[src/rtl/toggle_cover_pkg.sv]
// toggle_cover_pkg: shared state encoding and index width for the toggle cover scheduler
package toggle_cover_pkg;
  localparam int COVER_IDX_W = 64;
  typedef enum logic [1:0] {IDLE, PRESENT, CLR_WAIT, CLR} state_e;
endpackage

[src/rtl/toggle_cover_prio_enc.sv]
// toggle_cover_prio_enc: combinational lowest-set-bit encoder
module toggle_cover_prio_enc #(
  parameter  int WIDTH = 28,
  localparam int IW    = WIDTH > 1 ? $clog2(WIDTH) : 1
) (
  input  logic [WIDTH-1:0] vec_i,
  output logic             any_o,
  output logic [IW-1:0]    idx_o
);
  always_comb begin
    any_o = |vec_i;
    idx_o = '0;
    for (int i = WIDTH - 1; i >= 0; i--) if (vec_i[i]) idx_o = IW'(i);
  end
endmodule

[src/rtl/toggle_cover_scheduler.sv]
// toggle_cover_scheduler: dedups toggle hits and serialises first hits as global indices
module toggle_cover_scheduler
  import toggle_cover_pkg::*;
#(
  parameter  int WIDTH       = 28,
  parameter  int COVER_INDEX = 0,
  parameter  int COVER_TOTAL = 8940,
  localparam int IW          = WIDTH > 1 ? $clog2(WIDTH) : 1,
  localparam int CW          = $clog2(WIDTH + 1)
) (
  input  logic                   clk_i,
  input  logic                   rst_ni,
  input  logic                   en_i,
  input  logic [WIDTH-1:0]       valid_i,
  input  logic                   clear_i,
  input  logic                   out_ready_i,
  output logic                   out_valid_o,
  output logic [COVER_IDX_W-1:0] out_index_o,
  output logic [CW-1:0]          hit_count_o,
  output logic                   all_covered_o,
  output logic                   clear_busy_o
);
  if (WIDTH < 1 || WIDTH > 64 || COVER_INDEX + WIDTH > COVER_TOTAL) begin : g_bad_cfg
    $error("toggle_cover_scheduler: bad WIDTH/COVER_INDEX/COVER_TOTAL");
  end
  state_e                 state_q, state_d;
  logic [WIDTH-1:0]       covered_q, covered_d, pending_q, pending_d, new_hits, rem;
  logic [IW-1:0]          cur_q, cur_d, enc_idx;
  logic [COVER_IDX_W-1:0] out_index_q, out_index_d;
  logic [CW-1:0]          hit_q, hit_d, pop;
  logic                   enc_any, capture, xfer;
  assign capture       = en_i && (state_q == IDLE || state_q == PRESENT);
  assign new_hits      = capture ? valid_i & ~covered_q : '0;
  assign rem           = pending_q & ~(WIDTH'(1) << cur_q);
  assign out_valid_o   = state_q == PRESENT || state_q == CLR_WAIT;
  assign xfer          = out_valid_o && out_ready_i;
  assign clear_busy_o  = state_q == CLR_WAIT || state_q == CLR;
  assign out_index_o   = out_index_q;
  assign hit_count_o   = hit_q;
  assign all_covered_o = hit_q == CW'(WIDTH);
  // IDLE picks from the registered pending set; a presenting state picks the successor
  toggle_cover_prio_enc #(.WIDTH(WIDTH)) u_enc (
    .vec_i(state_q == IDLE ? pending_q : rem),
    .any_o(enc_any),
    .idx_o(enc_idx)
  );
  always_comb begin
    pop = '0;
    for (int i = 0; i < WIDTH; i++) pop += CW'(new_hits[i]);
  end
  always_comb begin
    state_d     = state_q;
    cur_d       = cur_q;
    out_index_d = out_index_q;
    covered_d   = covered_q | new_hits;
    pending_d   = (xfer ? rem : pending_q) | new_hits;
    hit_d       = hit_q + pop;
    unique case (state_q)
      IDLE:     state_d = clear_i ? CLR : enc_any ? PRESENT : IDLE;
      PRESENT:  state_d = xfer ? (enc_any ? (clear_i ? CLR_WAIT : PRESENT) : (clear_i ? CLR : IDLE))
                               : (clear_i ? CLR_WAIT : PRESENT);
      CLR_WAIT: state_d = xfer && !enc_any ? CLR : CLR_WAIT;
      default: begin
        state_d   = IDLE;
        covered_d = '0;
        pending_d = '0;
        hit_d     = '0;
      end
    endcase
    if (enc_any && ((state_q == IDLE && !clear_i) || xfer)) begin
      cur_d       = enc_idx;
      out_index_d = COVER_IDX_W'(COVER_INDEX) + COVER_IDX_W'(enc_idx);
    end
  end
  always_ff @(posedge clk_i or negedge rst_ni) begin
    if (!rst_ni) begin
      state_q     <= IDLE;
      covered_q   <= '0;
      pending_q   <= '0;
      cur_q       <= '0;
      out_index_q <= '0;
      hit_q       <= '0;
    end else begin
      state_q     <= state_d;
      covered_q   <= covered_d;
      pending_q   <= pending_d;
      cur_q       <= cur_d;
      out_index_q <= out_index_d;
      hit_q       <= hit_d;
    end
  end
endmodule

[config.mk]
export PLATFORM = ihp-sg13g2
export DESIGN_NAME = toggle_cover_scheduler
export DESIGN_NICKNAME = d
export VERILOG_FILES = /design/src/rtl/toggle_cover_pkg.sv /design/src/rtl/toggle_cover_prio_enc.sv /design/src/rtl/toggle_cover_scheduler.sv
export SDC_FILE = /design/constraint.sdc
export NUM_CORES = 1
export LEC_CHECK = 0
export ABC_AREA = 1
export BUFFER_PORTS_ARGS = -buffer_cell sg13g2_buf_2
export CAP_MARGIN = 25
export CORE_MARGIN = 17
export CORE_UTILIZATION = 35
export CTS_CLUSTER_SIZE = 4
export DETAILED_ROUTE_END_ITERATION = 10
export GPL_TIMING_DRIVEN = 0
export HOLD_SLACK_MARGIN = 0.05
export PLACE_DENSITY = 0.54
export SYNTH_ARGS = -nofsm -noshare
export SYNTH_HDL_FRONTEND = slang
export SYNTH_HIERARCHICAL = 1
export SYNTH_SLANG_ARGS = --single-unit
export TNS_END_PERCENT = 10
[constraint.sdc]
create_clock -name clk_i -period 7.4 [get_ports clk_i]
set_clock_uncertainty 0.1 [all_clocks]
set_input_delay 0.74 -clock clk_i [delete_from_list [all_inputs] [get_ports clk_i]]
set_output_delay 0.74 -clock clk_i [all_outputs]
set_load 0.1 [all_outputs]
==> results by group, run 1 <==
Outcome
  • Status: complete, but fails checks
  • Violated checks: fanout limit

Die
  • I/O Pins: 105
  • Starting Density: 35.9%
  • Die area: 38500 um^2
  • DIE HEIGHT: 196 um
  • Row cnt: 42
  • CORE AREA: 25700 um^2
  • Die span in x: 196 um
  • Tapcells: 0

STA
  • Pin slew with the least headroom to its limit: 0.314 ns
  • Final setup violation count: 0
  • Fin. max-slew vios: 0
  • Post-route minimum period: 4.01 ns
  • Setup TNS: 0 ns
  • Fmax achieved: 0.249 GHz
  • Slew margin rel.: 87.5%
  • RSZ-0062 raised after global routing: no
  • Final period utilization: 54.2%
  • Hold Fails Final Rpt: 0
  • Max-fanout violation count: 1

Pwr
  • VDD IR-drop max: 2.33 mV
  • Flop pwr share: 39.7%
  • Leak: 956 nW
  • Pwr Total: 1.50 mW
  • Clock power share: 31.4%
  • Pwr per Cell Area: 136 nW/um^2
  • Sw Pwr: 0.459 mW
  • Comb power frac: 28.9%
  • Power Internal: 1.04 mW
  • Sw frac: 30.6%

Layout
  • Share of layout cells above drive strength 1: 12.0%
  • Layout area overhead: 20.1%
  • Final net count: 945
  • Fillers: 1679
  • # diodes: 0

Clocking
  • Cts repair resizes: 0
  • CTS Buffer Depth: 2
  • # Post-CTS Setup Buffers: 0
  • Worst-skew pair later-pin latency: 0.30 ns
  • CTS tree: done
  • Num CTS Buffers: 17
  • Clock-pin slew on the worst setup and hold paths: 0.03 ns
  • Sink Count: 68
  • Hold-fix buffers, CTS: 0
  • CTS Root Cell: buf_8
  • H-tree Lvls: 4

Synth
  • Sequential share of the synthesized area: 36.2%
  • Top FF cell, synth: dfrbpq_1
  • Yosys reg bits: 68
  • Synth Warn #: 4
  • Syn_area_per_cell: 12.1 um^2
  • Post-synthesis cell type count: 30
  • Gate Count Post-Synth: 761
  • Syn Std Cell Area: 9210 um^2

Detailed routing
  • DR vias: 4777
  • Detailed Route Iter0 Violations: 237
  • # DRC: 0
  • Vias per std cell: 5.18
  • Post-Route WL: 20300 um
  • Final ANT Viol Nets: 0
  • DRT Pass-1 Iters: 4
  • Avg WL per Cell: 22.0 um

Critical path
  • Crit path max-delay family: XOR/XNOR gates
  • Most common cell on crit path: xnor2_1
  • CP endpoint kind: register
  • Arr. time, crit path: 4.09 ns
  • Crit Path Max Fanout: 8
  • CP startpoint kind: primary input
  • Slowest-stage cell, CP: nand3_1
  • CP required: 7.48 ns
  • Buffers & Inverters on Critical Path: 6
  • Crit path kind: in -> reg
  • Max stage delay on crit path: 0.29 ns

GRT
  • All-Layer GR Usage: 7.19%
  • Global-route wire length before repair: 31300 um
  • Largest net degree at the start of global routing: 17
  • Initial antenna violation count: 0
  • Gr ovfl total: 0
  • Vias in the first global route: 4788

Worst hold path
  • Type of the tightest min-delay check: reg -> reg

Placed design
  • Input/output buffers: 45
  • Global placement routability congestion: 0.504
  • Dpl hpwl: 17100 um

Flow run
  • Max-cap viol count: 0
[flip-flops by register name, summed over array words and instances, names as in the netlist]
register	flops
cur_q	5
pending_q	28
state_q	2
covered_q	28
hit_count_o	5
[final timing paths]
kind | from | endpoint | slack [ns] | cells after the start
setup / recovery | en_i | hit_count_o[4] | 3.39 | 28
hold / removal | covered_q[7] | covered_q[7] | 0.19 | 2
setup reg to reg | state_q[1] | hit_count_o[4] | 3.63 | 27
hold reg to reg | covered_q[7] | covered_q[7] | 0.19 | 2
max in group asynchronous | rst_ni | pending_q[17] | 5.69 | 5
min in group asynchronous | rst_ni | covered_q[4] | 0.88 | 3
[power groups by stage]
stage                     sequential (mW)  clock [mW]  combinational, mW
after floorplan                     0.636           0              0.314
after global placement              0.601           0              0.427
after detailed placement            0.600           0              0.432
after CTS                           0.596       0.477              0.433
after global routing                0.600       0.493              0.480
final                               0.596       0.470              0.434
[synth_stat cells (17+ instances only)]
cell type | n | area share (%)
a21o_1 | 25 | 3.4
a21oi_1 | 102 | 10
buf_1 | 76 | 6.0
dfrbpq_1 | 68 | 36
inv_1 | 133 | 7.9
nand2_1 | 79 | 6.2
nand2_2 | 30 | 3.5
nand3_1 | 61 | 6.0
nor2_1 | 57 | 4.5
nor3_1 | 17 | 1.7
o21ai_1 | 17 | 1.7
xnor2_1 | 29 | 4.6
[per-layer routing]
metal   wire (um)  track usage (%)  up-vias  part of all wire, %
Metal5          0                0        -                    0
Metal1          -                -     2646                    -
Metal3       8870             11.4       66                   44
Metal4        332                0        0                  1.6
Metal2      11100             18.1     2065                   55
[layout make-up]
cell class	count	area, um^2	area share, %
buffer	79	644	5.82
clock buffer	17	749	6.77
clock inverter	12	65.3	0.590
inverter	142	804	7.26
multi-input combinational	471	4430	40.0
sequential	68	3330	30.1
tie	59	428	3.87
timing repair buffer	74	619	5.59
[cell families (layout without fill, tap and decap cells)]
| kind of cell | count (synthesis) | in the layout | share of synthesized area, % |
|---|---|---|---|
| simple gates | 287 | 287 | 26.6 |
| buf+inv | 221 | 324 | 15.7 |
| compound gates | 148 | 148 | 15.8 |
| flops | 68 | 68 | 36.2 |
| xor+xnor | 36 | 36 | 5.67 |
| other cells | 1 | 59 | 0.0788 |
[stage by stage]
step	util [%]	instance area, um^2	std cells	hold WS, ns	setup slack (ns)
after floorplan	-	9630	819	0.175	4.16
after global placement	39.1	10000	864	0.184	3.63
after detailed placement	39.9	10300	893	0.187	3.04
after CTS	43.1	11100	922	0.195	3.33
after global routing	43.1	11100	922	0.206	2.95
final	43.1	11100	922	0.193	3.39
[cells in the final DEF, fill, tap and decap left out, types with 12 or more instances in the layout]
cell	count
buf_16	17
buf_1	105
nor2_1	57
dfrbpq_1	68
nand3_1	61
a21o_1	25
inv_1	145
xnor2_1	29
o21ai_1	17
nand2_1	79
buf_2	45
a21oi_1	102
nor2b_1	12
tielo	59
nand2_2	30
nor3_1	17
nand2b_1	12
[worst min-delay path, delay by kind of cell (launching register included)]
| family | cells | cell delay, ns |
|---|---|---|
| flops | 1 | 0.17 |
| compound gates | 1 | 0.05 |
| buf+inv | 1 | 0.03 |
No activity file was read; power rests on OpenSTA's default activity.
==> run 2: changes to the inputs <==
Settings changed: ABC_AREA 1 to 0, PLACE_DENSITY 0.54 to 0.55.
Clock period 7.4 ns to 3.25 ns, I/O delays scaled along.
==> run 2 against run 1 <==
The run still ends with fanout limit unresolved. Global-route usage is 0.80 points higher. Combinational power grew to 6.2 times the previous value. Register-to-register slack worse by 3.4 ns. Worst hold slack worse by 0.080 ns. Sequential power grew to 2.9 times the previous value. Final cell count is 5.1% higher. Area after synthesis is 12% higher. Via count is 19% higher. Core utilization is 0.19 points higher. Non-clock buffer count is 32 higher. Largest power group is now combinational logic.
==> results by group, run 2 <==
Synth
  • Synth Warn #: 4 (unchanged)
  • Syn Std Cell Area: 10300 um^2 (+12%)
  • Yosys reg bits: 68 (unchanged)
  • Syn_area_per_cell: 13.0 um^2 (+7.4%)
  • Yosys top cell area share: 32.3% (-3.9 points)
  • Cell taking the most area after synthesis: dfrbpq_1
  • Dominant cells by area after synthesis: dfrbpq_1, a21oi_1, xnor2_1
  • Post-synthesis cell type count: 43 (+43%)
  • Synth cell count leaders: a21oi_1, buf_1, dfrbpq_1
  • Top FF cell, synth: dfrbpq_1
  • Sequential share of the synthesized area: 32.3% (-3.9 points)
  • Top-count cell post-synth: a21oi_1
  • Gate Count Post-Synth: 794 (+4.3%)

Detailed routing
  • Final ANT Viol Nets: 0 (unchanged)
  • WL Metal3: 10900 um (+23%)
  • # DRC: 0 (unchanged)
  • Post-Route WL: 25300 um (+25%)
  • Top layer in use: Metal4
  • DRT Pass-1 Iters: 4 (unchanged)
  • Metal2 WL: 13700 um (+24%)
  • Avg WL per Cell: 26.1 um (+19%)
  • DR vias: 5694 (+19%)
  • Vias per std cell: 5.88 (+13%)
  • Metal4 wire len: 714 um (+120%)
  • Detailed Route Iter0 Violations: 315 (+33%)

Critical path
  • Max stage delay on crit path: 0.23 ns (-0.06 ns)
  • CP required: 3.32 ns (-4.16 ns)
  • Crit Path Max Fanout: 8 (unchanged)
  • Crit path max-delay family: simple AND/OR/NAND/NOR gates
  • CP startpoint kind: register
  • Crit path kind: reg -> reg
  • Arr. time, crit path: 3.13 ns (-0.96 ns)
  • Crit-path cells: buf_8 > buf_2 > nor2b_1 > buf_4 > buf_4 > buf_16 > buf_4 > a21oi_1 > a21oi_2 > xor2_1 > xor2_1 > xor2_1 > buf_2 > or3_1 > and4_1 > and3_1 > or3_1 > buf_4 > nand4_1 > a221oi_1 > or3_1 > a21oi_2
  • Slowest-stage cell, CP: a221oi_1
  • Most common cell on crit path: buf_4
  • CP endpoint kind: register
  • Buffers & Inverters on Critical Path: 8 (+2)

Die
  • Die area: 42300 um^2 (+9.9%)
  • Tapcells: 0 (unchanged)
  • Row cnt: 44 (+4.8%)
  • CORE AREA: 28500 um^2 (+11%)
  • Die span in x: 206 um (+4.9%)
  • Starting Density: 36.2% (+0.36 points)
  • I/O Pins: 105 (unchanged)
  • DIE HEIGHT: 206 um (+4.9%)

Outcome
  • Status: complete, but fails checks
  • Violated checks: fanout limit

Layout
  • Layout area overhead: 19.4%
  • Finished Core Util: 43.3% (+0.19 points)
  • Most common cell after layout, fill and taps aside: buf_1
  • # diodes: 0 (unchanged)
  • Register area: 3330 um^2 (unchanged)
  • Fillers: 1836 (+9.4%)
  • Share of layout cells above drive strength 1: 11.5% (-0.58 points)
  • Post-Layout Cell Count: 969 (+5.1%)
  • Most frequent cells in the layout: buf_1, a21oi_1, dfrbpq_1, inv_1, o21ai_1
  • Largest registers: covered_q: 28 flops, pending_q: 28 flops
  • Multi-input gate area: 5820 um^2 (+32%)
  • Final net count: 992 (+5.0%)

Pwr
  • Pwr Total: 5.51 mW (+270%)
  • VDD IR-drop max: 4.51 mV (+93%)
  • Power Internal: 3.35 mW (+220%)
  • Flop pwr share: 31.3% (-8.4 points)
  • Comb power frac: 49.2% (+20 points)
  • Leak: 1060 nW (+11%)
  • Sw Pwr: 2.15 mW (+370%)
  • Clock power share: 19.5% (-12 points)
  • Sw frac: 39.1% (+8.5 points)
  • Pwr per Cell Area: 446 nW/um^2 (+230%)

STA
  • Post-route minimum period: 3.06 ns
  • Fmax achieved: 0.327 GHz
  • RSZ-0062 raised after global routing: no
  • Final period utilization: 94.2%
  • Hold Fails Final Rpt: 0 (unchanged)
  • Pin slew with the least headroom to its limit: 0.381 ns (+0.0671 ns)
  • Max-fanout violation count: 1 (unchanged)
  • Setup TNS: 0 ns (unchanged)
  • Hold WS: 0.112 ns (-0.0803 ns)
  • Fin. max-slew vios: 0 (unchanged)
  • Final setup violation count: 0 (unchanged)
  • Slew margin rel.: 84.8% (-2.7 points)

GRT
  • Gr ovfl total: 0 (unchanged)
  • All-Layer GR Usage: 7.99% (+0.80 points)
  • Largest net degree at the start of global routing: 17 (unchanged)
  • Vias in the first global route: 5737 (+20%)
  • Initial antenna violation count: 0 (unchanged)
  • Global-route wire length before repair: 38200 um (+22%)

Worst hold path
  • Type of the tightest min-delay check: in -> reg

Clocking
  • Num CTS Buffers: 17 (unchanged)
  • Sink Count: 68 (unchanged)
  • H-tree Lvls: 4 (unchanged)
  • CTS Buffer Depth: 2 (unchanged)
  • Clock-pin slew on the worst setup and hold paths: 0.03 ns (about the same)
  • CTS Root Cell: buf_8
  • Worst-skew pair later-pin latency: 0.30 ns (about the same)
  • CTS tree: done
  • Hold-fix buffers, CTS: 0 (unchanged)

Placed design
  • Global placement routability congestion: 0.467 (-7.2%)
  • Dpl hpwl: 20800 um (+22%)
  • Placed insts: 930 (+4.1%)
  • Input/output buffers: 45 (unchanged)

Flow run
  • Max-cap viol count: 0 (unchanged)
[run 2: changes by cell type in the layout (fill, tap and decap cells not counted), moves of 16 or more]
cell     delta
nor2b_1    +17
a21o_1     -16
nand3_1    -35
nand2_2    -27
nand2_1    -21
inv_1      -80
o21ai_1    +43
[run 2: cells by family after synthesis]
logic type	Yosys count	synth area share, %
AOI/OAI and AO/OA	197	18.5
xor gates and xnor gates	57	8.01
buffers and inverters	150	11.3
DFF	68	32.3
muxes	14	2.48
other	1	0.0703
and+or+nand+nor	307	27.3
[run 2: path summary, 6_finish.rpt]
path | startpoint | to | slack, ns | depth (start not counted)
min in group asynchronous | rst_ni | state_q[1] | 0.30 | 2
max | state_q[1] | hit_count_o[4] | 0.19 | 22
max in group asynchronous | rst_ni | covered_q[23] | 1.99 | 5
max reg2reg | state_q[1] | hit_count_o[4] | 0.19 | 22
min reg2reg | covered_q[18] | covered_q[18] | 0.18 | 2
min | valid_i[15] | covered_q[15] | 0.11 | 3
[run 2: stage by stage]
stage	instance area (um^2)	setup slack [ns]
finish	12300	0.189
global route	12300	0.000516
CTS	12300	0.0102
detailed placement	11400	-0.246
global placement	11200	0.159
floorplan	10700	0.430
[run 2: cell type report]
cell class,count,share of cell area [%]
buffer,97,7.16
clock buffer,17,6.07
clock inverter,12,0.529
inverter,53,2.34
multi-input combinational,575,47.2
sequential,68,27.0
tie,59,3.47
timing repair buffer,88,6.22
[run 2: repair_timing]
| action | in CTS | in global routing |
|---|---|---|
| gates resized for setup | 2 | 7 |
| pin swaps | 5 | 7 |
| setup endpoints to repair | 3 | 2 |
| setup buffers | 5 | 5 |
[run 2: per-layer routing]
| layer | global-route usage (%) | up-vias |
|---|---|---|
| Metal5 | 0 | - |
| Metal4 | 0.0942 | 0 |
| Metal2 | 19.9 | 2608 |
| Metal3 | 12.8 | 105 |
| Metal1 | - | 2981 |
[run 2: power by group through the flow]
stage          registers (mW)  clock network, mW  logic (mW)
2_1_floorplan            1.89                  0        1.87
3_3_place_gp             1.73                  0        2.56
3_5_place_dp             1.73                  0        2.61
4_1_cts                  1.72               1.09        2.67
5_1_grt                  1.75               1.13        2.97
6_report                 1.72               1.07        2.71
[run 2: worst min-delay path: cells and delay by family]
| kind | cells | cell delay, ns |
|---|---|---|
| AOI/OAI and AO/OA | 1 | 0.06 |
| buffers and inverters | 1 | 0.06 |
| and+or+nand+nor | 1 | 0.03 |
